This run uses the ASAP7 PDK with modified .lib files. The gates' delay, capacitance and power values were changed, so the results differ from those of the original ASAP7. The other PDK files (.lef, .gds, wire RC) are unchanged.

[src/rtl/scfifo_legacy_pkg.sv]
// scfifo_legacy_pkg: shared types and helpers for the legacy single-clock FIFO controller
//   DEF_LOG_DEPTH/DEF_NUM_WORDS : default geometry
//   IS_POW2                     : default depth fills the whole address space
//   ptr_t                       : default-width address/occupancy type
//   next_ptr()                  : pointer increment that wraps at an arbitrary depth
package scfifo_legacy_pkg;
   localparam int DEF_LOG_DEPTH = 5;
   localparam int DEF_NUM_WORDS = 2**DEF_LOG_DEPTH;
   localparam bit IS_POW2 = (DEF_NUM_WORDS == 2**DEF_LOG_DEPTH);
   typedef logic [DEF_LOG_DEPTH-1:0] ptr_t;
   function automatic int unsigned next_ptr(input int unsigned ptr, input int unsigned num_words);
      return (ptr == num_words - 1) ? 0 : ptr + 1;
   endfunction
endpackage

[src/rtl/scfifo_legacy_ctrl_rdpipe.sv]
// scfifo_legacy_ctrl_rdpipe: read-data validity delay line through RAM and optional output register
//   clock, aclr (async), sclr (sync) : timing and clears
//   rd_issue                         : qualified read accepted this cycle
//   rd_valid                         : q holds data for an earlier read
//   oreg_en                          : output-register enable (first-stage valid)
module scfifo_legacy_ctrl_rdpipe #(
   parameter int OREG = 1
)(
   input  logic clock,
   input  logic aclr,
   input  logic sclr,
   input  logic rd_issue,
   output logic rd_valid,
   output logic oreg_en
);
   logic [1:0] stage;
   always_ff @(posedge clock or posedge aclr)
      if (aclr) stage <= '0;
      else if (sclr) stage <= '0;
      else stage <= {stage[0], rd_issue};
   assign rd_valid = (OREG != 0) ? stage[1] : stage[0];
   assign oreg_en = (OREG != 0) & stage[0];
endmodule

[src/rtl/scfifo_legacy_ctrl.sv]
// scfifo_legacy_ctrl: pointer, occupancy and read-validity controller for the legacy single-clock FIFO
//   clock, aclr (async), sclr (sync)   : timing and clears
//   wrreq, rdreq                       : raw requests
//   full, empty                        : flags fed back from scfifo_legacy_flags
//   wrreq_safe, rdreq_safe, ram_wren   : qualified requests (combinational)
//   ram_wraddr, ram_rdaddr, capacity   : registered pointers and modular occupancy
//   oreg_en, rd_valid                  : read-data pipeline status
module scfifo_legacy_ctrl
   import scfifo_legacy_pkg::*;
#(
   parameter int LOG_DEPTH               = 5,
   parameter int NUM_WORDS               = 2**LOG_DEPTH,
   parameter int OVERFLOW_CHECKING       = 0,
   parameter int UNDERFLOW_CHECKING      = 0,
   parameter int ADD_RAM_OUTPUT_REGISTER = 1,
   parameter int ALLOW_RWCYCLE_WHEN_FULL = 0
)(
   input  logic                 clock,
   input  logic                 aclr,
   input  logic                 sclr,
   input  logic                 wrreq,
   input  logic                 rdreq,
   input  logic                 full,
   input  logic                 empty,
   output logic                 wrreq_safe,
   output logic                 rdreq_safe,
   output logic                 ram_wren,
   output logic [LOG_DEPTH-1:0] ram_wraddr,
   output logic [LOG_DEPTH-1:0] ram_rdaddr,
   output logic                 oreg_en,
   output logic [LOG_DEPTH-1:0] capacity,
   output logic                 rd_valid
);
   assign rdreq_safe = rdreq & (~empty | (UNDERFLOW_CHECKING == 0));
   // a concurrent read frees a slot, so a write may pass a full FIFO when allowed
   assign wrreq_safe = (OVERFLOW_CHECKING == 0) ? wrreq
                     : wrreq & (~full | ((ALLOW_RWCYCLE_WHEN_FULL != 0) & rdreq_safe));
   assign ram_wren = wrreq_safe;
   always_ff @(posedge clock or posedge aclr)
      if (aclr) begin
         ram_wraddr <= '0;
         ram_rdaddr <= '0;
         capacity   <= '0;
      end else if (sclr) begin
         ram_wraddr <= '0;
         ram_rdaddr <= '0;
         capacity   <= '0;
      end else begin
         if (wrreq_safe) ram_wraddr <= LOG_DEPTH'(next_ptr(32'(ram_wraddr), NUM_WORDS));
         if (rdreq_safe) ram_rdaddr <= LOG_DEPTH'(next_ptr(32'(ram_rdaddr), NUM_WORDS));
         // modular: a full power-of-two FIFO reads 0, resolved downstream with full
         capacity <= capacity + LOG_DEPTH'(wrreq_safe) - LOG_DEPTH'(rdreq_safe);
      end
   scfifo_legacy_ctrl_rdpipe #(.OREG(ADD_RAM_OUTPUT_REGISTER)) u_rdpipe (
      .clock   (clock),
      .aclr    (aclr),
      .sclr    (sclr),
      .rd_issue(rdreq_safe),
      .rd_valid(rd_valid),
      .oreg_en (oreg_en)
   );
endmodule

[config.mk]
export PLATFORM = asap7
export DESIGN_NAME = scfifo_legacy_ctrl
export DESIGN_NICKNAME = d
export VERILOG_FILES = /design/src/rtl/scfifo_legacy_pkg.sv /design/src/rtl/scfifo_legacy_ctrl_rdpipe.sv /design/src/rtl/scfifo_legacy_ctrl.sv
export SDC_FILE = /design/constraint.sdc
export NUM_CORES = 1
export LEC_CHECK = 0
export CORE_ASPECT_RATIO = 0.6
export CORE_MARGIN = 1
export CORE_UTILIZATION = 40
export CORNER = WC
export CTS_BUF_LIST = BUFx2_ASAP7_75t_R BUFx4_ASAP7_75t_R BUFx8_ASAP7_75t_R
export CTS_CLUSTER_DIAMETER = 30
export CTS_CLUSTER_SIZE = 24
export DETAILED_ROUTE_END_ITERATION = 8
export DONT_BUFFER_PORTS = 1
export PLACE_DENSITY = 0.57
export SKIP_LAST_GASP = 1
export SLEW_MARGIN = 20
export SYNTH_ARGS = -nofsm -noshare
export SYNTH_HDL_FRONTEND = slang
export SYNTH_SLANG_ARGS = --single-unit
export WC_NLDM_LIB_FILES = /design/modified/asap7sc7p5t_AO_RVT_SS_nldm_211120.lib /design/modified/asap7sc7p5t_INVBUF_RVT_SS_nldm_220122.lib /design/modified/asap7sc7p5t_OA_RVT_SS_nldm_211120.lib /design/modified/asap7sc7p5t_SIMPLE_RVT_SS_nldm_211120.lib /design/modified/asap7sc7p5t_SEQ_RVT_SS_nldm_220123.lib
[constraint.sdc]
# times in ps, capacitances in fF
create_clock -name clock -period 840 [get_ports clock]
set_input_delay 42 -clock clock [delete_from_list [all_inputs] [get_ports clock]]
set_output_delay 42 -clock clock [all_outputs]
set_load 2 [all_outputs]
[asap7_excerpts/config.mk]
# From asap7/config.mk (excerpt)
# The design's config.mk overrides what is set with ?=.
export DONT_USE_CELLS          = *x1p*_ASAP7* *xp*_ASAP7*
export DONT_USE_CELLS          += SDF* ICG*
export IO_PLACER_H             ?= M4
export IO_PLACER_V             ?= M5
export MIN_ROUTING_LAYER       ?= M2
export MIN_CLK_ROUTING_LAYER   ?= M4
export MAX_ROUTING_LAYER       ?= M7
[asap7_excerpts/tech.lef]
# From asap7/lef/asap7_tech_1x_201209.lef (excerpt)
LAYER M2
  TYPE ROUTING ;
  DIRECTION HORIZONTAL ;
  WIDTH 0.018 ;
  PITCH 0.045 0.036 ;
END M2
LAYER M3
  TYPE ROUTING ;
  DIRECTION VERTICAL ;
  PITCH 0.036 ;
  WIDTH 0.018 ;
END M3
LAYER M4
  TYPE ROUTING ;
  DIRECTION HORIZONTAL ;
  PITCH 0.048 ;
  WIDTH 0.024 ;
END M4
LAYER M5
  TYPE ROUTING ;
  DIRECTION VERTICAL ;
  PITCH 0.048 ;
  WIDTH 0.024 ;
END M5
LAYER M6
  TYPE ROUTING ;
  DIRECTION HORIZONTAL ;
  PITCH 0.064 ;
  WIDTH 0.032 ;
END M6
LAYER M7
  TYPE ROUTING ;
  DIRECTION VERTICAL ;
  PITCH 0.064 ;
  WIDTH 0.032 ;
  TYPE ROUTING ;
  DIRECTION VERTICAL ;
END M7
# From asap7/lef/asap7sc7p5t_28_R_1x_220121a.lef (excerpt)
SITE asap7sc7p5t
  CLASS CORE ;
  SIZE 0.054 BY 0.270 ;
END asap7sc7p5t
[asap7_excerpts/setRC.tcl]
# From asap7/setRC.tcl (excerpt)
# Resistance in kohm and capacitance in fF, per um of wire. Final timing uses extracted values instead.
set_layer_rc -layer M2 -resistance 4.62311E-02 -capacitance 1.84542E-01
set_layer_rc -layer M3 -resistance 3.63251E-02 -capacitance 1.53955E-01
set_layer_rc -layer M4 -resistance 2.03083E-02 -capacitance 1.89434E-01
set_layer_rc -layer M5 -resistance 1.93005E-02 -capacitance 1.71593E-01
set_layer_rc -layer M6 -resistance 1.18619E-02 -capacitance 1.76146E-01
set_layer_rc -layer M7 -resistance 1.25311E-02 -capacitance 1.47030E-01
set_wire_rc -signal -resistance 3.23151E-02 -capacitance 1.73323E-01
set_wire_rc -clock -resistance 5.13971E-02 -capacitance 1.44549E-01
[asap7_excerpts/modified/cells.lib]
/* modified .lib (not the original values) */
/* An excerpt, not the whole library; the values are the modified ones that the flow read. Cells:
   for some kinds of gate, the type with the most instances after synthesis of the first run. Some
   cells of the worst setup path after synthesis of the first run are included. Delay tables are
   given for some arcs of that path, cut to the rows and columns near its slews and loads. Where
   several tables fit an arc's edges, the slowest sets its delay; tables that set no delay on this
   path are left out. The other tables are samples, cut to their first index points. All files have
   the units and conditions of the first. Other cells, attributes and tables are omitted. */
/* /design/modified/asap7sc7p5t_AO_RVT_SS_nldm_211120.lib (modified) */
library (asap7sc7p5t_AO_RVT_SS_nldm_211120) {
  delay_model : table_lookup;
  capacitive_load_unit (1,ff);
  leakage_power_unit : "1pW";
  time_unit : "1ps";
  voltage_unit : "1V";
  nom_voltage : 0.63;
  lu_table_template (delay_template_7x7_x1) {
    variable_1 : input_net_transition;
    variable_2 : total_output_net_capacitance;
  }
  cell (AO21x1_ASAP7_75t_R) {
    area : 0.08748;
    leakage_power () {
      value : 1866.82;
    }
    pin (Y) {
      direction : output;
      function : "(A1 * A2) + (B)";
      timing () {
        related_pin : "A2";
        timing_sense : positive_unate;
        timing_type : combinational;
        cell_fall (delay_template_7x7_x1) {
          index_1 ("20, 40, 80");
          index_2 ("0.72, 1.44");
          values ( \
            "19.6208, 22.3658", \
            "23.0713, 25.7799", \
            "27.7784, 30.7054" \
          );
        }
      }
    }
    pin (A1) {
      direction : input;
      capacitance : 0.648278;
    }
    pin (A2) {
      direction : input;
      capacitance : 0.665598;
    }
    pin (B) {
      direction : input;
      capacitance : 0.666718;
    }
  }
}
/* /design/modified/asap7sc7p5t_INVBUF_RVT_SS_nldm_220122.lib (modified) */
library (asap7sc7p5t_INVBUF_RVT_SS_nldm_211120) {
  lu_table_template (delay_template_7x7_x1) {
    variable_1 : input_net_transition;
    variable_2 : total_output_net_capacitance;
  }
  cell (BUFx2_ASAP7_75t_R) {
    area : 0.0729;
    leakage_power () {
      value : 2300.8;
    }
    pin (Y) {
      direction : output;
      function : "A";
      timing () {
        related_pin : "A";
        timing_sense : positive_unate;
        timing_type : combinational;
        cell_rise (delay_template_7x7_x1) {
          index_1 ("5, 10, 20");
          index_2 ("1.44, 2.88");
          values ( \
            "19.5257, 23.7638", \
            "21.0434, 25.3005", \
            "23.9176, 28.1363" \
          );
        }
      }
    }
    pin (A) {
      direction : input;
      capacitance : 0.45585;
    }
  }
  cell (INVx2_ASAP7_75t_R) {
    area : 0.05832;
    leakage_power () {
      value : 1414.31;
    }
    pin (Y) {
      direction : output;
      function : "!A";
      timing () {
        related_pin : "A";
        timing_sense : negative_unate;
        timing_type : combinational;
        cell_rise (delay_template_7x7_x1) {
          index_1 ("5, 10, 20");
          index_2 ("1.44, 2.88");
          values ( \
            "8.2288, 12.397", \
            "9.73963, 13.9735", \
            "12.8427, 17.2559" \
          );
        }
      }
    }
    pin (A) {
      direction : input;
      capacitance : 1.41998;
    }
  }
}
/* /design/modified/asap7sc7p5t_OA_RVT_SS_nldm_211120.lib (modified) */
library (asap7sc7p5t_OA_RVT_SS_nldm_211120) {
  lu_table_template (delay_template_7x7_x1) {
    variable_1 : input_net_transition;
    variable_2 : total_output_net_capacitance;
  }
  cell (OA21x2_ASAP7_75t_R) {
    area : 0.10206;
    leakage_power () {
      value : 3419.08;
    }
    pin (Y) {
      direction : output;
      function : "(A1 * B) + (A2 * B)";
      timing () {
        related_pin : "A1";
        timing_sense : positive_unate;
        timing_type : combinational;
        cell_rise (delay_template_7x7_x1) {
          index_1 ("5, 10, 20");
          index_2 ("1.44, 2.88, 5.76");
          values ( \
            "17.5144, 20.8797, 26.7534", \
            "18.4025, 21.7724, 27.648", \
            "20.4048, 23.7587, 29.6388" \
          );
        }
      }
    }
    pin (A1) {
      direction : input;
      capacitance : 0.687427;
    }
    pin (A2) {
      direction : input;
      capacitance : 0.727518;
    }
    pin (B) {
      direction : input;
      capacitance : 0.712355;
    }
  }
}
/* /design/modified/asap7sc7p5t_SIMPLE_RVT_SS_nldm_211120.lib (modified) */
library (asap7sc7p5t_SIMPLE_RVT_SS_nldm_211120) {
  lu_table_template (delay_template_7x7_x1) {
    variable_1 : input_net_transition;
    variable_2 : total_output_net_capacitance;
  }
  power_lut_template (power_template_7x7_x1) {
    variable_1 : input_transition_time;
    variable_2 : total_output_net_capacitance;
  }
  cell (AND2x2_ASAP7_75t_R) {
    area : 0.08748;
    leakage_power () {
      value : 2823.07;
    }
    pin (Y) {
      direction : output;
      function : "(A * B)";
      timing () {
        related_pin : "B";
        timing_sense : positive_unate;
        timing_type : combinational;
        cell_fall (delay_template_7x7_x1) {
          index_1 ("10, 20");
          index_2 ("1.44, 2.88");
          values ( \
            "19.5867, 22.6438", \
            "21.9106, 24.9661" \
          );
        }
      }
      internal_power () {
        related_pin : "B";
        rise_power (power_template_7x7_x1) {
          index_1 ("5, 10");
          index_2 ("1.44, 2.88");
          values ( \
            "0.108301, 0.11302", \
            "0.106977, 0.111383" \
          );
        }
      }
    }
    pin (A) {
      direction : input;
      capacitance : 0.402746;
    }
    pin (B) {
      direction : input;
      capacitance : 0.441349;
    }
  }
  cell (FAx1_ASAP7_75t_R) {
    area : 0.20412;
    leakage_power () {
      value : 4972.14;
    }
    pin (CON) {
      direction : output;
      function : "(!A * !B) + (!A * !CI) + (!B * !CI)";
      timing () {
        related_pin : "CI";
        timing_sense : negative_unate;
        timing_type : combinational;
        when : "(!A * B)";
        cell_rise (delay_template_7x7_x1) {
          index_1 ("5, 10, 20");
          index_2 ("1.44, 2.88, 5.76");
          values ( \
            "30.27, 45.2725, 75.0902", \
            "31.4496, 46.4857, 76.4122", \
            "33.6446, 48.7562, 78.6486" \
          );
        }
      }
    }
    pin (SN) {
      direction : output;
      function : "(A * B * !CI) + (A * !B * CI) + (!A * B * CI) + (!A * !B * !CI)";
    }
    pin (A) {
      direction : input;
      capacitance : 1.68142;
    }
    pin (B) {
      direction : input;
      capacitance : 1.83977;
    }
    pin (CI) {
      direction : input;
      capacitance : 1.3961;
    }
  }
  cell (NAND2x1_ASAP7_75t_R) {
    area : 0.08748;
    leakage_power () {
      value : 1244.28;
    }
    pin (Y) {
      direction : output;
      function : "(!A) + (!B)";
      timing () {
        related_pin : "A";
        timing_sense : negative_unate;
        timing_type : combinational;
        cell_rise (delay_template_7x7_x1) {
          index_1 ("5, 10, 20");
          index_2 ("0.72, 1.44");
          values ( \
            "14.3414, 18.8888", \
            "15.9167, 20.5032", \
            "19.3061, 23.8648" \
          );
        }
      }
    }
    pin (A) {
      direction : input;
      capacitance : 1.13763;
    }
    pin (B) {
      direction : input;
      capacitance : 1.13707;
    }
  }
  cell (NOR2x1_ASAP7_75t_R) {
    area : 0.08748;
    leakage_power () {
      value : 1988.22;
    }
    pin (Y) {
      direction : output;
      function : "(!A * !B)";
      timing () {
        related_pin : "B";
        timing_sense : negative_unate;
        timing_type : combinational;
        cell_fall (delay_template_7x7_x1) {
          index_1 ("40, 80, 160");
          index_2 ("0.72, 1.44");
          values ( \
            "19.3618, 24.2536", \
            "26.2203, 33.1075", \
            "36.1324, 45.5266" \
          );
        }
      }
    }
    pin (A) {
      direction : input;
      capacitance : 0.855587;
    }
    pin (B) {
      direction : input;
      capacitance : 0.869645;
    }
  }
  cell (OR3x1_ASAP7_75t_R) {
    area : 0.08748;
    leakage_power () {
      value : 2066.99;
    }
    pin (Y) {
      direction : output;
      function : "(A) + (B) + (C)";
      timing () {
        related_pin : "A";
        timing_sense : positive_unate;
        timing_type : combinational;
        cell_rise (delay_template_7x7_x1) {
          index_1 ("5, 10");
          index_2 ("0.72, 1.44, 2.88");
          values ( \
            "12.898, 16.1656, 22.4268", \
            "14.0673, 17.3509, 23.6417" \
          );
        }
      }
    }
    pin (A) {
      direction : input;
      capacitance : 0.494261;
    }
    pin (B) {
      direction : input;
      capacitance : 0.459813;
    }
    pin (C) {
      direction : input;
      capacitance : 0.460282;
    }
  }
  cell (TIEHIx1_ASAP7_75t_R) {
    area : 0.04374;
    leakage_power () {
      value : 1.11723;
    }
    pin (H) {
      direction : output;
      function : "1";
    }
  }
  cell (XNOR2x1_ASAP7_75t_R) {
    area : 0.17496;
    pin (Y) {
      direction : output;
      function : "(A * B) + (!A * !B)";
      timing () {
        related_pin : "A";
        timing_sense : positive_unate;
        timing_type : combinational;
        when : "B";
        cell_fall (delay_template_7x7_x1) {
          index_1 ("40, 80, 160");
          index_2 ("0.72, 1.44, 2.88");
          values ( \
            "25.2634, 27.6851, 32.1407", \
            "31.3466, 33.9246, 38.5009", \
            "39.3155, 42.0418, 46.8657" \
          );
        }
      }
    }
    pin (A) {
      direction : input;
      capacitance : 1.51848;
    }
    pin (B) {
      direction : input;
      capacitance : 1.52809;
    }
  }
  cell (XNOR2x2_ASAP7_75t_R) {
    area : 0.16038;
    leakage_power () {
      value : 3312.76;
    }
    pin (Y) {
      direction : output;
      function : "(A * B) + (!A * !B)";
      internal_power () {
        related_pin : "B";
        when : "!A";
        rise_power (power_template_7x7_x1) {
          index_1 ("5, 10");
          index_2 ("1.44, 2.88");
          values ( \
            "0.280861, 0.284868", \
            "0.278291, 0.282214" \
          );
        }
      }
    }
    pin (A) {
      direction : input;
      capacitance : 0.983388;
    }
    pin (B) {
      direction : input;
      capacitance : 0.936082;
    }
  }
}
/* /design/modified/asap7sc7p5t_SEQ_RVT_SS_nldm_220123.lib (modified) */
library (asap7sc7p5t_SEQ_RVT_SS_nldm_220123) {
  lu_table_template (delay_template_7x7) {
    variable_1 : input_net_transition;
    variable_2 : total_output_net_capacitance;
  }
  power_lut_template (passive_power_template_7x1) {
    variable_1 : input_transition_time;
  }
  cell (DFFASRHQNx1_ASAP7_75t_R) {
    area : 0.37908;
    leakage_power () {
      value : 3724.08;
    }
    pin (QN) {
      direction : output;
      function : "IQN";
      timing () {
        related_pin : "CLK";
        timing_sense : non_unate;
        timing_type : rising_edge;
        cell_fall (delay_template_7x7) {
          index_1 ("5, 10");
          index_2 ("1.44, 2.88, 5.76, 11.52");
          values ( \
            "70.8617, 82.0763, 98.3108, 124.117", \
            "72.3258, 83.5425, 99.7659, 125.601" \
          );
        }
      }
    }
    pin (CLK) {
      direction : input;
      capacitance : 0.48172;
      internal_power () {
        when : "(!D * !RESETN * !SETN * !QN)";
        rise_power (passive_power_template_7x1) {
          index_1 ("5, 10");
          values ( \
            "0.176182, 0.174878" \
          );
        }
      }
    }
    pin (D) {
      direction : input;
      capacitance : 0.58587;
    }
    pin (RESETN) {
      direction : input;
      capacitance : 0.781468;
    }
    pin (SETN) {
      direction : input;
      capacitance : 1.13932;
    }
    ff (IQN,IQNN) {
      clear : "!SETN";
      clocked_on : "CLK";
      next_state : "!D";
      preset : "!RESETN";
    }
  }
}
Results with the modified .lib:
== Yosys cells after proc, flatten, opt, wreduce, memory -nomap -nowiden ==
Cells that the tools add are included.
Word-level totals
  logic and storage cells: 20
  flip-flop bits (word level): 17
  output and inout bits: 20
Operators by class
  equal/unequal tests: 2
  mux-type cells: 8
  reduce and logical (&&, ||, !) cells: 2
  add/subtract/negate cells: 4
Operator list (number)
  5-bit two-way mux: 7
  5-bit by 1-bit adder with 5-bit output, second input constant: 2
  5-bit == test, second input constant: 2
  5-bit by 1-bit adder with 5-bit output: 1
  5-bit by 1-bit subtractor with 5-bit output: 1
  2-bit nonzero test: 2
  2-bit two-way mux: 1

== Depth between registers and ports, before layout ==
Gate-level depths: netlist of the first run.
  depth in word-level cells: 4
  depth in mapped cells: 8
  gate-level depth less buffers: 7

== By module ==
From an unflattened synthesis of the first run, not the netlist that was laid out.
Second synthesis, totals
  cell total of the unflattened synthesis: 97
  area total of the unflattened synthesis: 14.463 sq um
By module, submodules not included
  scfifo_legacy_ctrl: cells an instance 88, area an instance 13.253 sq um, sequential area each 5.686 sq um, times used 1
  scfifo_legacy_ctrl_rdpipe: cells an instance 9, area an instance 1.210 sq um, sequential area each 0.758 sq um, times used 1

== Worst setup path before layout of the first run ==
OpenSTA, ideal clock, no wires.
  kind: register to register
  from: register capacity[0]
  to: register capacity[4]
  setup time: 25.7 ps
  data required time: 814.3 ps
  slack: 539.2 ps
  data arrival time: 275.1 ps
  cell stages (with the launch flop): 8
  path buffers: 0
  cell sequence: DFFASRHQNx1 > XNOR2x1 > AND2x2 > FAx1 > NOR2x1 > AO21x1 > XNOR2x2 > AND2x2
On the way
  word-level cells in the longest chain between the ends: 3
RTL lines
  start: declaration: line scfifo_legacy_ctrl.sv:31  | output logic [LOG_DEPTH-1:0] capacity,
  start signal: assignment: line scfifo_legacy_ctrl.sv:52  | capacity <= capacity + LOG_DEPTH'(wrreq_safe) - LOG_DEPTH'(rdreq_safe);
  5-bit by 1-bit adder with 5-bit output: line scfifo_legacy_ctrl.sv:52
  5-bit by 1-bit subtractor with 5-bit output: line scfifo_legacy_ctrl.sv:52
  5-bit two-way mux: line scfifo_legacy_ctrl.sv:44  | end else if (sclr) begin
Every way passes these cells.
A chain may end at the register's enable or synchronous reset.

== Worst setup path in the final report of the first run ==
Ends and elaborated chain as after synthesis.

== Use of the excerpt's cells after synthesis of the first run ==
Cells by type
  DFFASRHQNx1: number 17, total area 6.444 sq um
  XNOR2x2: number 12, total area 1.925 sq um
  AND2x2: number 11, total area 0.962 sq um
  INVx2: number 11, total area 0.642 sq um
  BUFx2: number 5, total area 0.364 sq um
  NOR2x1: number 4, total area 0.350 sq um
  OA21x2: number 2, total area 0.204 sq um
  FAx1: number 1, total area 0.204 sq um
  XNOR2x1: number 1, total area 0.175 sq um
  AO21x1: number 1, total area 0.087 sq um
  NAND2x1: number 1, total area 0.087 sq um
  OR3x1: number 1, total area 0.087 sq um
  TIEHIx1: number 1, total area 0.044 sq um
  other types (11): number 27, total area 2.712 sq um
  total: number 95, total area 14.288 sq um

== Cell delays on the worst setup path before layout of the first run ==
OpenSTA, ideal clock, no wires.
Start of the path
  kind: register to register
  launch clock arrival: 0.0 ps
Arcs
  DFFASRHQNx1: arc CLK to QN, edge in and out rise to fall, input slew 0.0 ps, fanout 4, load capacitance 4.83 fF, arc delay 91.6 ps, output arrival 91.6 ps
  XNOR2x1: arc A to Y, edge in and out fall to fall, input slew 61.9 ps, fanout 2, load capacitance 1.28 fF, arc delay 30.6 ps, output arrival 122.1 ps
  AND2x2: arc B to Y, edge in and out fall to fall, input slew 19.2 ps, fanout 1, load capacitance 1.40 fF, arc delay 21.6 ps, output arrival 143.8 ps
  FAx1: arc CI to CON, edge in and out fall to rise, input slew 9.9 ps, fanout 3, load capacitance 2.28 fF, arc delay 40.2 ps, output arrival 184.0 ps
  NOR2x1: arc B to Y, edge in and out rise to fall, input slew 81.7 ps, fanout 1, load capacitance 0.67 fF, arc delay 25.9 ps, output arrival 209.9 ps
  AO21x1: arc A2 to Y, edge in and out fall to fall, input slew 25.3 ps, fanout 1, load capacitance 0.84 fF, arc delay 21.0 ps, output arrival 230.9 ps
  XNOR2x2: arc B to Y, edge in and out fall to rise, input slew 10.0 ps, fanout 1, load capacitance 0.44 fF, arc delay 27.3 ps, output arrival 258.2 ps
  AND2x2: arc B to Y, edge in and out rise to rise, input slew 9.0 ps, fanout 1, load capacitance 0.59 fF, arc delay 16.9 ps, output arrival 275.1 ps
At the end point
  data arrival time: 275.1 ps
  data required time: 814.3 ps
  slack: 539.2 ps

Results with the modified .lib:
==> results.yml, run 1 <==
yosys:
  synthesis.area_sq_um: 14.3
  synthMostInstantiatedCell: "DFFASRHQNx1"
  post_synthesis_compound_gate_area_fraction_pct: 2.86
  synth-xor-area-share_pct: 14.7
  synth_commonest_cells: "DFFASRHQNx1 (17), XNOR2x2 (12), AND2x2 (11), INVx2 (11), INVx1 (9)"
  post_synth_inst_count: 95
  synth_cell_types: 24
  synthDominantAreaCellType: "DFFASRHQNx1"
  synth_area_per_cell_sq_um: 0.150
  postSynthRegisterBits: 17
  combinational_family_with_the_most_area_after_synthesis: "simple AND/OR/NAND/NOR gates"
  dominantRegCellSynth: "DFFASRHQNx1"
  asyncSetResetFlopFracSynth_pct: 100
  synth_top_area_share_pct: 45.1
  synthAdderAreaFrac_pct: 1.43
  post_synth_and_or_nand_nor_area_fraction_pct: 23.2
  synth_area_leaders: "DFFASRHQNx1 (45%), XNOR2x2 (13%), AND2x2 (6.7%)"
  synth-warning-count: 1
  synth-seq-area-share_pct: 45.1
sta:
  fin_worst_hold_slack_ps: 3.17
  slew_violations: 0
  relSlewSlack_pct: 30.3
  worst_clock_skew_ps: 5.92
  setup_ws_ps: 518
  rsz0062_at_grt: "no"
  finalSetupViolCount: 0
  tns_ps: 0
  final.period_utilization_pct: 38.3
  period_minus_slack_ps: 322
  timing_hold_violations_final: 0
  worst_slew_pin_slew_ps: 223
  max_freq_ghz: 3.11
power_and_ir_drop:
  power.switching_mw: 0.0164
  p_clk_share_pct: 24.3
  power_leakage_nw: 169
  netSwitchingFraction_pct: 42.0
  worst_case_vdd_ir_drop_mv: 0.480
  seqPwrFrac_pct: 40.6
  power-per-cell-area_nw_per_um2: 2490
  power_report.internal_total_mw: 0.0225
  comb_power_share_pct: 35.1
clocking:
  h_tree_lvl_count: 1
  numClockSinks: 17
  cts-root-to-sink-buffers: 2
  postCtsHoldBufs: 2
  clock_latency_ps: 53
  clk_pin_slew_worst_paths_ps: 42
  cts_resized: 0
  cts-root-buf: "BUFx2"
  tritoncts_clock_tree: "done"
  post-cts-setup-buffers: 0
  cts-buffers-inserted: 3
route:
  drt_drc_violations_left: 0
  postRouteWirelength_um: 224
  drt_iter0_markers: 30
  routedWlPerCell_um: 1.58
  route.antenna.remaining_nets: 0
  detailroute.via_count: 765
  via_per_inst: 5.39
  number_of_detailed_routing_iterations_run_before_antenna_repair: 3
cells_and_area:
  antenna_cells_inserted: 0
  post_route_cells_drive_above_1_share_pct: 42.7
  area_growth_syn_to_layout_pct: 9.80
  design.final.nets: 119
worst_hold_path:
  holdCritPathClass: "input pin to register"
  hold_depth: 2
setup_path:
  worst-endpoint-arrival_ps: 352
  timing.critical_path.to: "capacity[4]$_DFF_PP0_"
  critical_path_required_ps: 870
  critical_path.max_fanout: 4
  worst_r2r_path_depth: 7
  worst_r2r_endpoint: "capacity[4]$_DFF_PP0_"
  cp-end-kind: "register"
  timing.reg2reg.setup_slack_ps: 518
  critPathKind: "register to register"
  cp-start-kind: "register"
  critical_r2r_launch: "capacity[0]$_DFF_PP0_"
  worstSetupStartpoint: "capacity[0]$_DFF_PP0_"
die:
  floorplan.die_area_sq_um: 64.4
  floorplan.initialDensity_pct: 43.1
  ios: 27
  die_w_um: 9.72
  core_area_sq_um: 33.1
  dieHeight_um: 6.63
  row_count: 16
global_route:
  grt_overflow_total: 0
  wire_length_of_the_first_global_routing_pass_um: 362
  grt.total_usage_pct: 4.66
  first_global_vias: 737
  grt_start_max_net_pins: 18
placement:
  globalplace.congestion: 0.482
  place_worst_setup_slack_ps: 529
  dp_hpwl_um: 164
  count_of_buffers_inserted_at_the_top_level_ports: 0
outcome:
  run_status: "completed"
run:
  maxcap_viol_count: 0
==> worst min-delay path by stage <==
stage,startpoint,endpoint,slack (ps)
after floorplan,sclr,u_rdpipe.stage[1]$_DFF_PP0_,67
after global placement,sclr,u_rdpipe.stage[1]$_DFF_PP0_,37
after detailed placement,sclr,u_rdpipe.stage[1]$_DFF_PP0_,37
after CTS,sclr,capacity[3]$_DFF_PP0_,0.9
after global routing,rdreq,u_rdpipe.stage[0]$_DFF_PP0_,0.8
final,sclr,capacity[3]$_DFF_PP0_,3
==> flip-flops by register name, summed over array words and instances, names as in the netlist <==
register,flops
capacity,5
ram_rdaddr,5
ram_wraddr,5
u_rdpipe.stage,2
==> layout make-up <==
type / instances / area, sq um
fill: 189 / 17.4
inverter: 21 / 1.12
clock inverter: 1 / 0.0583
tie: 17 / 0.744
timing repair buffer: 2 / 0.146
tap: 32 / 0.933
clock buffer: 3 / 0.219
multi-input combinational: 49 / 6.02
sequential: 17 / 6.44
==> routing by layer <==
layer	global-route usage, %	vias to the layer above	wire length (um)	share of wire, %
M1	-	292	-	-
M2	10.3	408	94	42
M3	8.00	50	89	40
M4	3.21	15	28	13
M5	1.47	0	12	5.4
M6	0	0	0	0
M7	0	-	0	0
==> logic make-up (layout without fill, tap and decap cells) <==
kind of cell             Yosys count  count (layout)
AND/OR/NAND/NOR                   31              31
buffers and inverters             28              27
flip-flops                        17              17
XOR/XNOR                          13              13
AO/OA/AOI/OAI                      4               4
adder cells (fa/ha/maj)            1               1
other                              1              17
==> power by group through the flow <==
| stage | Clock (mW) | Sequential, mW | Combinational (mW) |
|---|---|---|---|
| 3_3_place_gp | 0 | 0.0162 | 0.0135 |
| 3_5_place_dp | 0 | 0.0162 | 0.0135 |
| 6_report | 0.00951 | 0.0159 | 0.0137 |
| 5_1_grt | 0.0104 | 0.0161 | 0.0145 |
| 2_1_floorplan | 0 | 0.0159 | 0.0137 |
| 4_1_cts | 0.0100 | 0.0159 | 0.0138 |
==> stage by stage <==
step / total power [mW] / cell area (sq um) / utilization [%] / std cells
floorplan: 0.0296 / 15.0 / - / 111
global placement: 0.0296 / 15.3 / 46.1 / 136
detailed placement: 0.0297 / 15.3 / 46.1 / 136
CTS: 0.0397 / 15.7 / 47.4 / 142
global route: 0.0410 / 15.7 / 47.4 / 142
finish: 0.0391 / 15.7 / 47.4 / 142
==> placed cells by master, fill, tap and decap left out <==
master	netlist	routed
OAI21x1	1	1
AO21x1	1	1
BUFx2	5	5
AND2x4	2	2
XNOR2x1	1	1
NOR3x1	2	2
INVx1	9	9
AND2x2	11	11
AND4x1	4	4
INVx4	1	1
OR3x1	1	1
FAx1	1	1
OA21x2	2	2
TIEHIx1	1	17
AND3x1	2	2
XNOR2x2	12	12
DFFASRHQNx1	17	17
AND5x1	2	2
NAND2x1	1	1
AND5x2	1	1
INVx2	11	12
NOR2x1	4	4
AND3x2	1	1
==> worst max-delay path, stage by stage, from the launching register on <==
cell	delay, ps
DFFASRHQNx1	105
XNOR2x1	32
AND2x2	22
FAx1	42
NOR2x1	28
AO21x1	23
XNOR2x2	28
AND2x2	17
Note: power is estimated with default switching activity, not from simulation.
==> run 2, diff against run 1 <==
==> constraint.sdc (replaced) <==
# times in ps, capacitances in fF
create_clock -name clock -period 320 [get_ports clock]
set_input_delay 16 -clock clock [delete_from_list [all_inputs] [get_ports clock]]
set_output_delay 16 -clock clock [all_outputs]
set_load 2 [all_outputs]
Results with the modified .lib:
==> run 2 against run 1 <==
Effect of this change: sequential cell count unchanged; combinational power grew to 3.0 times the previous value; critical endpoint unchanged; worst hold slack lost 1.4 ps; highest routed layer unchanged; largest power group is now combinational logic; cell count rose by 7.0%; total power rose to 2.7 times the previous value; sequential share of layout area down 1.9 points.
==> results.yml, run 2 (synthesis results as in run 1) <==
power_and_ir_drop:
  worst_case_vdd_ir_drop_mv: 1.38
  power-per-cell-area_nw_per_um2: 6510
  power_leakage_nw: 185
sta:
  worst_slew_pin_slew_ps: 220
  relSlewSlack_pct: 31.3
  tns_ps: 0
  timing_hold_violations_final: 0
  finalSetupViolCount: 0
  final.period_utilization_pct: 96.5
  slew_violations: 0
  worst_clock_skew_ps: 6.50
  setup_ws_ps: 11.3
  max_freq_ghz: 3.24
  period_minus_slack_ps: 309
  rsz0062_at_grt: "no"
run:
  maxcap_viol_count: 0
cells_and_area:
  largest_registers: "capacity x5, ram_rdaddr x5, ram_wraddr x5"
  area_growth_syn_to_layout_pct: 15.1
  antenna_cells_inserted: 0
  design.final.nets: 129
  final_core_util_pct: 49.6
  most-common-layout-cells: "DFFASRHQNx1 (17), TIEHIx1 (17), BUFx2 (13)"
  post_route_cells_drive_above_1_share_pct: 47.5
die:
  die_w_um: 9.72
  floorplan.die_area_sq_um: 64.4
  floorplan.initialDensity_pct: 43.1
  core_area_sq_um: 33.1
  dieHeight_um: 6.63
  row_count: 16
  ios: 27
route:
  drt_iter0_markers: 15
  postRouteWirelength_um: 238
  drt_drc_violations_left: 0
  route.antenna.remaining_nets: 0
  via_per_inst: 5.27
  detailroute.via_count: 801
  routedWlPerCell_um: 1.57
  number_of_detailed_routing_iterations_run_before_antenna_repair: 3
setup_path:
  critical_r2r_launch: "capacity[0]$_DFF_PP0_"
  worst-endpoint-arrival_ps: 339
  crit_path_max_incr_delay_ps: 95
  cp-start-kind: "register"
  critPathKind: "register to register"
  critical_path_required_ps: 350
  worstSetupStartpoint: "capacity[0]$_DFF_PP0_"
  cp_slowest_cell: "DFFASRHQNx1"
  cell_breakdown_of_the_critical_path: "XNOR2x1 -> AND2x2 -> FAx1 -> NOR2x1 -> AO21x1 -> XNOR2x2 -> AND2x2"
  crit_top_cell: "AND2x2"
  cp-end-kind: "register"
  critical_path.max_fanout: 3
global_route:
  grt_start_max_net_pins: 18
  grt_overflow_total: 0
  first_global_vias: 816
  grt.total_usage_pct: 4.99
  wire_length_of_the_first_global_routing_pass_um: 391
clocking:
  h_tree_lvl_count: 1
  cts-root-to-sink-buffers: 2
  clock_latency_ps: 54
  cts-root-buf: "BUFx2"
  cts_resized: 0
  numClockSinks: 17
  cts-buffers-inserted: 3
  tritoncts_clock_tree: "done"
  clk_pin_slew_worst_paths_ps: 44
worst_hold_path:
  holdCritPathClass: "input pin to register"
  worstHoldStart: "sclr"
placement:
  dp_hpwl_um: 171
  count_of_buffers_inserted_at_the_top_level_ports: 0
  globalplace.congestion: 0.482
  place_worst_setup_slack_ps: 21.5
outcome:
  run_status: "completed"
run 2: changes by cell type in the layout (fill, tap and decap cells not counted), sizes merged:
cell,delta
BUF,+10
run 2: metrics by stage:
stage / total power [mW] / cells / hold WS [ps] / cell area [sq um]
floorplan: 0.0773 / 111 / 41.0 / 15.0
global placement: 0.0794 / 138 / 10.8 / 15.4
detailed placement: 0.0797 / 138 / 11.2 / 15.4
CTS: 0.108 / 152 / 0.882 / 16.4
global route: 0.112 / 152 / 0.351 / 16.4
finish: 0.107 / 152 / 1.73 / 16.4
run 2: critical path, delay by kind of cell, from the launching register on:
kind	cells	cell delay (ps)
compound gates	1	22
xor+xnor	2	58
fa+ha+maj	1	43
flops	1	95
simple gates	3	65
run 2: path summary, 6_finish.rpt:
kind,end,slack (ps),depth (start not counted)
max in group asynchronous,ram_wraddr[2]$_DFFE_PP0P_,259,2
worst max-delay path,capacity[4]$_DFF_PP0_,11,7
min in group asynchronous,ram_rdaddr[1]$_DFFE_PP0P_,17,2
worst min register to register,u_rdpipe.stage[1]$_DFF_PP0_,89,2
worst max register to register,capacity[4]$_DFF_PP0_,11,7
worst min-delay path,capacity[1]$_DFF_PP0_,2,3
run 2: final cells by class:
| class | count | area, sq um |
|---|---|---|
| timing repair buffer | 12 | 0.904 |
| tie | 17 | 0.744 |
| multi-input combinational | 49 | 6.02 |
| clock inverter | 1 | 0.0583 |
| tap | 32 | 0.933 |
| sequential | 17 | 6.44 |
| clock buffer | 3 | 0.219 |
| inverter | 21 | 1.12 |
| fill | 185 | 16.7 |
run 2: timing repair:
action / in CTS / in global routing
setup buffers: 0 / 0
hold endpoints to repair: 34 / 0
hold buffers: 10 / 0
run 2: power by group:
part	leakage [nW]	internal (mW)	switching (mW)	total, mW
combinational	149	0.0198	0.0215	0.0415
sequential	31.2	0.0335	0.00658	0.0401
clock	4.16	0.00832	0.0172	0.0255
total	185	0.0616	0.0453	0.107
run 2: layer usage:
layer / vias up / wire [um] / GRT usage [%] / share of wire, %
M1: 311 / - / - / -
M2: 433 / 88 / 10.0 / 37
M3: 40 / 113 / 9.75 / 47
M4: 17 / 24 / 3.27 / 10
M5: 0 / 11 / 1.47 / 4.6
M6: 0 / 0 / 0 / 0
M7: - / 0 / 0 / 0
==> run 3, diff against run 2 <==
--- a/config.mk
+++ b/config.mk
@@ -14,7 +14,6 @@
 export CTS_CLUSTER_SIZE = 24
 export DETAILED_ROUTE_END_ITERATION = 8
 export DONT_BUFFER_PORTS = 1
-export PLACE_DENSITY = 0.57
 export SKIP_LAST_GASP = 1
 export SLEW_MARGIN = 20
 export SYNTH_ARGS = -nofsm -noshare
Results with the modified .lib:
==> run 3 against run 2 <==
Effect of this change: critical path depth did not move; die area did not move; setup slack improved by 3.0 ps; via count rose by 1.9%; global-route usage fell by 0.17 points; utilization rose by 0.13 points; sequential power barely moved; cell area rose by 0.27%; clock skew fell by 1.8 ps; clock-buffer cell count rose by 1; largest cell class unchanged.
==> results.yml, run 3 (synthesis results as in run 1) <==
route:
  topRoutingLayerUsed: "M5"
  wl_m4_um: 22
  drt_iter0_markers: 17
  route.antenna.remaining_nets: 0
  detailroute.via_count: 816
  wire_length_on_m2_um: 103
  drt_drc_violations_left: 0
  postRouteWirelength_um: 230
  routedWlPerCell_um: 1.51
  detailroute.wirelength.m3_um: 96
  via_per_inst: 5.37
  number_of_detailed_routing_iterations_run_before_antenna_repair: 2
clocking:
  cts-root-to-sink-buffers: 2
  clk_pin_slew_worst_paths_ps: 38
  clock_latency_ps: 52
  cts-buffers-inserted: 3
  tritoncts_clock_tree: "done"
  h_tree_lvl_count: 1
  post-cts-setup-buffers: 0
  numClockSinks: 17
  cts-root-buf: "BUFx2"
power_and_ir_drop:
  seqPwrFrac_pct: 36.4
  power_report.internal_total_mw: 0.0655
  power-per-cell-area_nw_per_um2: 6660
  worst_case_vdd_ir_drop_mv: 1.54
  power_leakage_nw: 186
  comb_power_share_pct: 37.9
  power.switching_mw: 0.0441
  p_clk_share_pct: 25.7
  netSwitchingFraction_pct: 40.2
sta:
  tns_ps: 0
  finalSetupViolCount: 0
  worst_clock_skew_ps: 4.70
  timing_hold_violations_final: 0
  rsz0062_at_grt: "no"
  slew_violations: 0
  final.period_utilization_pct: 95.5
  relSlewSlack_pct: 30.2
  fin_worst_hold_slack_ps: 3.47
  setup_ws_ps: 14.3
  period_minus_slack_ps: 306
  max_freq_ghz: 3.27
  worst_slew_pin_slew_ps: 223
cells_and_area:
  antenna_cells_inserted: 0
  largest_registers: "capacity x5, ram_rdaddr x5, ram_wraddr x5"
  most-common-layout-cells: "DFFASRHQNx1 (17), TIEHIx1 (17), BUFx2 (13)"
  design.final.nets: 129
  area_growth_syn_to_layout_pct: 15.4
  num-fill-cells: 175
  post_route_cells_drive_above_1_share_pct: 47.5
  final_core_util_pct: 49.8
placement:
  dp_hpwl_um: 162
  count_of_buffers_inserted_at_the_top_level_ports: 0
  globalplace.congestion: 0.479
  place_worst_setup_slack_ps: 21.2
global_route:
  grt.total_usage_pct: 4.82
  first_global_vias: 843
  grt_start_max_net_pins: 18
  grt_overflow_total: 0
  wire_length_of_the_first_global_routing_pass_um: 384
die:
  core_area_sq_um: 33.1
  floorplan.initialDensity_pct: 43.1
  dieHeight_um: 6.63
  floorplan.die_area_sq_um: 64.4
  ios: 27
  die_w_um: 9.72
  row_count: 16
setup_path:
  cp-start-kind: "register"
  critical_path_required_ps: 351
  worst-endpoint-arrival_ps: 336
  cp-end-kind: "register"
  critical_path.max_fanout: 3
  critPathKind: "register to register"
run:
  maxcap_viol_count: 0
outcome:
  run_status: "completed"
worst_hold_path:
  holdCritPathClass: "input pin to register"
-- run 3: cell types whose count changed in the layout (fill, tap and decap cells not counted), sizes merged --
cell  change
BUF       +1
INV       -1
-- run 3: power groups by stage --
stage          Combinational (mW)  Sequential (mW)  Clock [mW]
6_report                   0.0416           0.0400      0.0282
5_1_grt                    0.0438           0.0406      0.0306
4_1_cts                    0.0418           0.0401      0.0290
3_5_place_dp               0.0388           0.0410           0
3_3_place_gp               0.0385           0.0408           0
2_1_floorplan              0.0357           0.0416           0
-- run 3: through the flow --
| step | power (mW) | instances | cell area, sq um |
|---|---|---|---|
| finish | 0.110 | 152 | 16.5 |
| global route | 0.115 | 152 | 16.5 |
| CTS | 0.111 | 151 | 16.4 |
| detailed placement | 0.0797 | 138 | 15.4 |
| global placement | 0.0794 | 138 | 15.4 |
| floorplan | 0.0773 | 111 | 15.0 |
-- run 3: routing by layer --
layer  up-vias  track usage, %
M2         447            10.4
M6           0               0
M1         312               -
M4          14            3.33
M5           0           0.910
M3          43            8.93
M7           -               0
-- run 3: worst paths after layout --
check | start | endpoint | slack [ps] | cells past startpoint
max | capacity[0]$_DFF_PP0_ | capacity[4]$_DFF_PP0_ | 14 | 7
min | wrreq | ram_wraddr[4]$_DFFE_PP0P_ | 3 | 3
max reg2reg | capacity[0]$_DFF_PP0_ | capacity[4]$_DFF_PP0_ | 14 | 7
min reg2reg | u_rdpipe.stage[0]$_DFF_PP0_ | u_rdpipe.stage[1]$_DFF_PP0_ | 88 | 2
max in group asynchronous | aclr | capacity[1]$_DFF_PP0_ | 256 | 2
min in group asynchronous | aclr | ram_rdaddr[4]$_DFFE_PP0P_ | 21 | 2
-- run 3: area by class of cell --
cell class | count | area (sq um) | area share, %
inverter | 21 | 1.12 | 6.81
tap | 32 | 0.933 | 5.66
sequential | 17 | 6.44 | 39.1
timing repair buffer | 12 | 0.904 | 5.48
multi-input combinational | 49 | 6.02 | 36.5
tie | 17 | 0.744 | 4.51
clock buffer | 4 | 0.321 | 1.95
-- run 3: critical path, stage by stage, from the launching register on --
cell         delay, ps
DFFASRHQNx1         95
XNOR2x1             30
AND2x2              22
FAx1                42
NOR2x1              27
AO21x1              22
XNOR2x2             28
AND2x2              18
-- run 3: timing repair --
item                       CTS  global route
setup endpoints to repair    0             0
resized for setup            0             0
hold buffers                 9             1
hold endpoints to repair    22             1
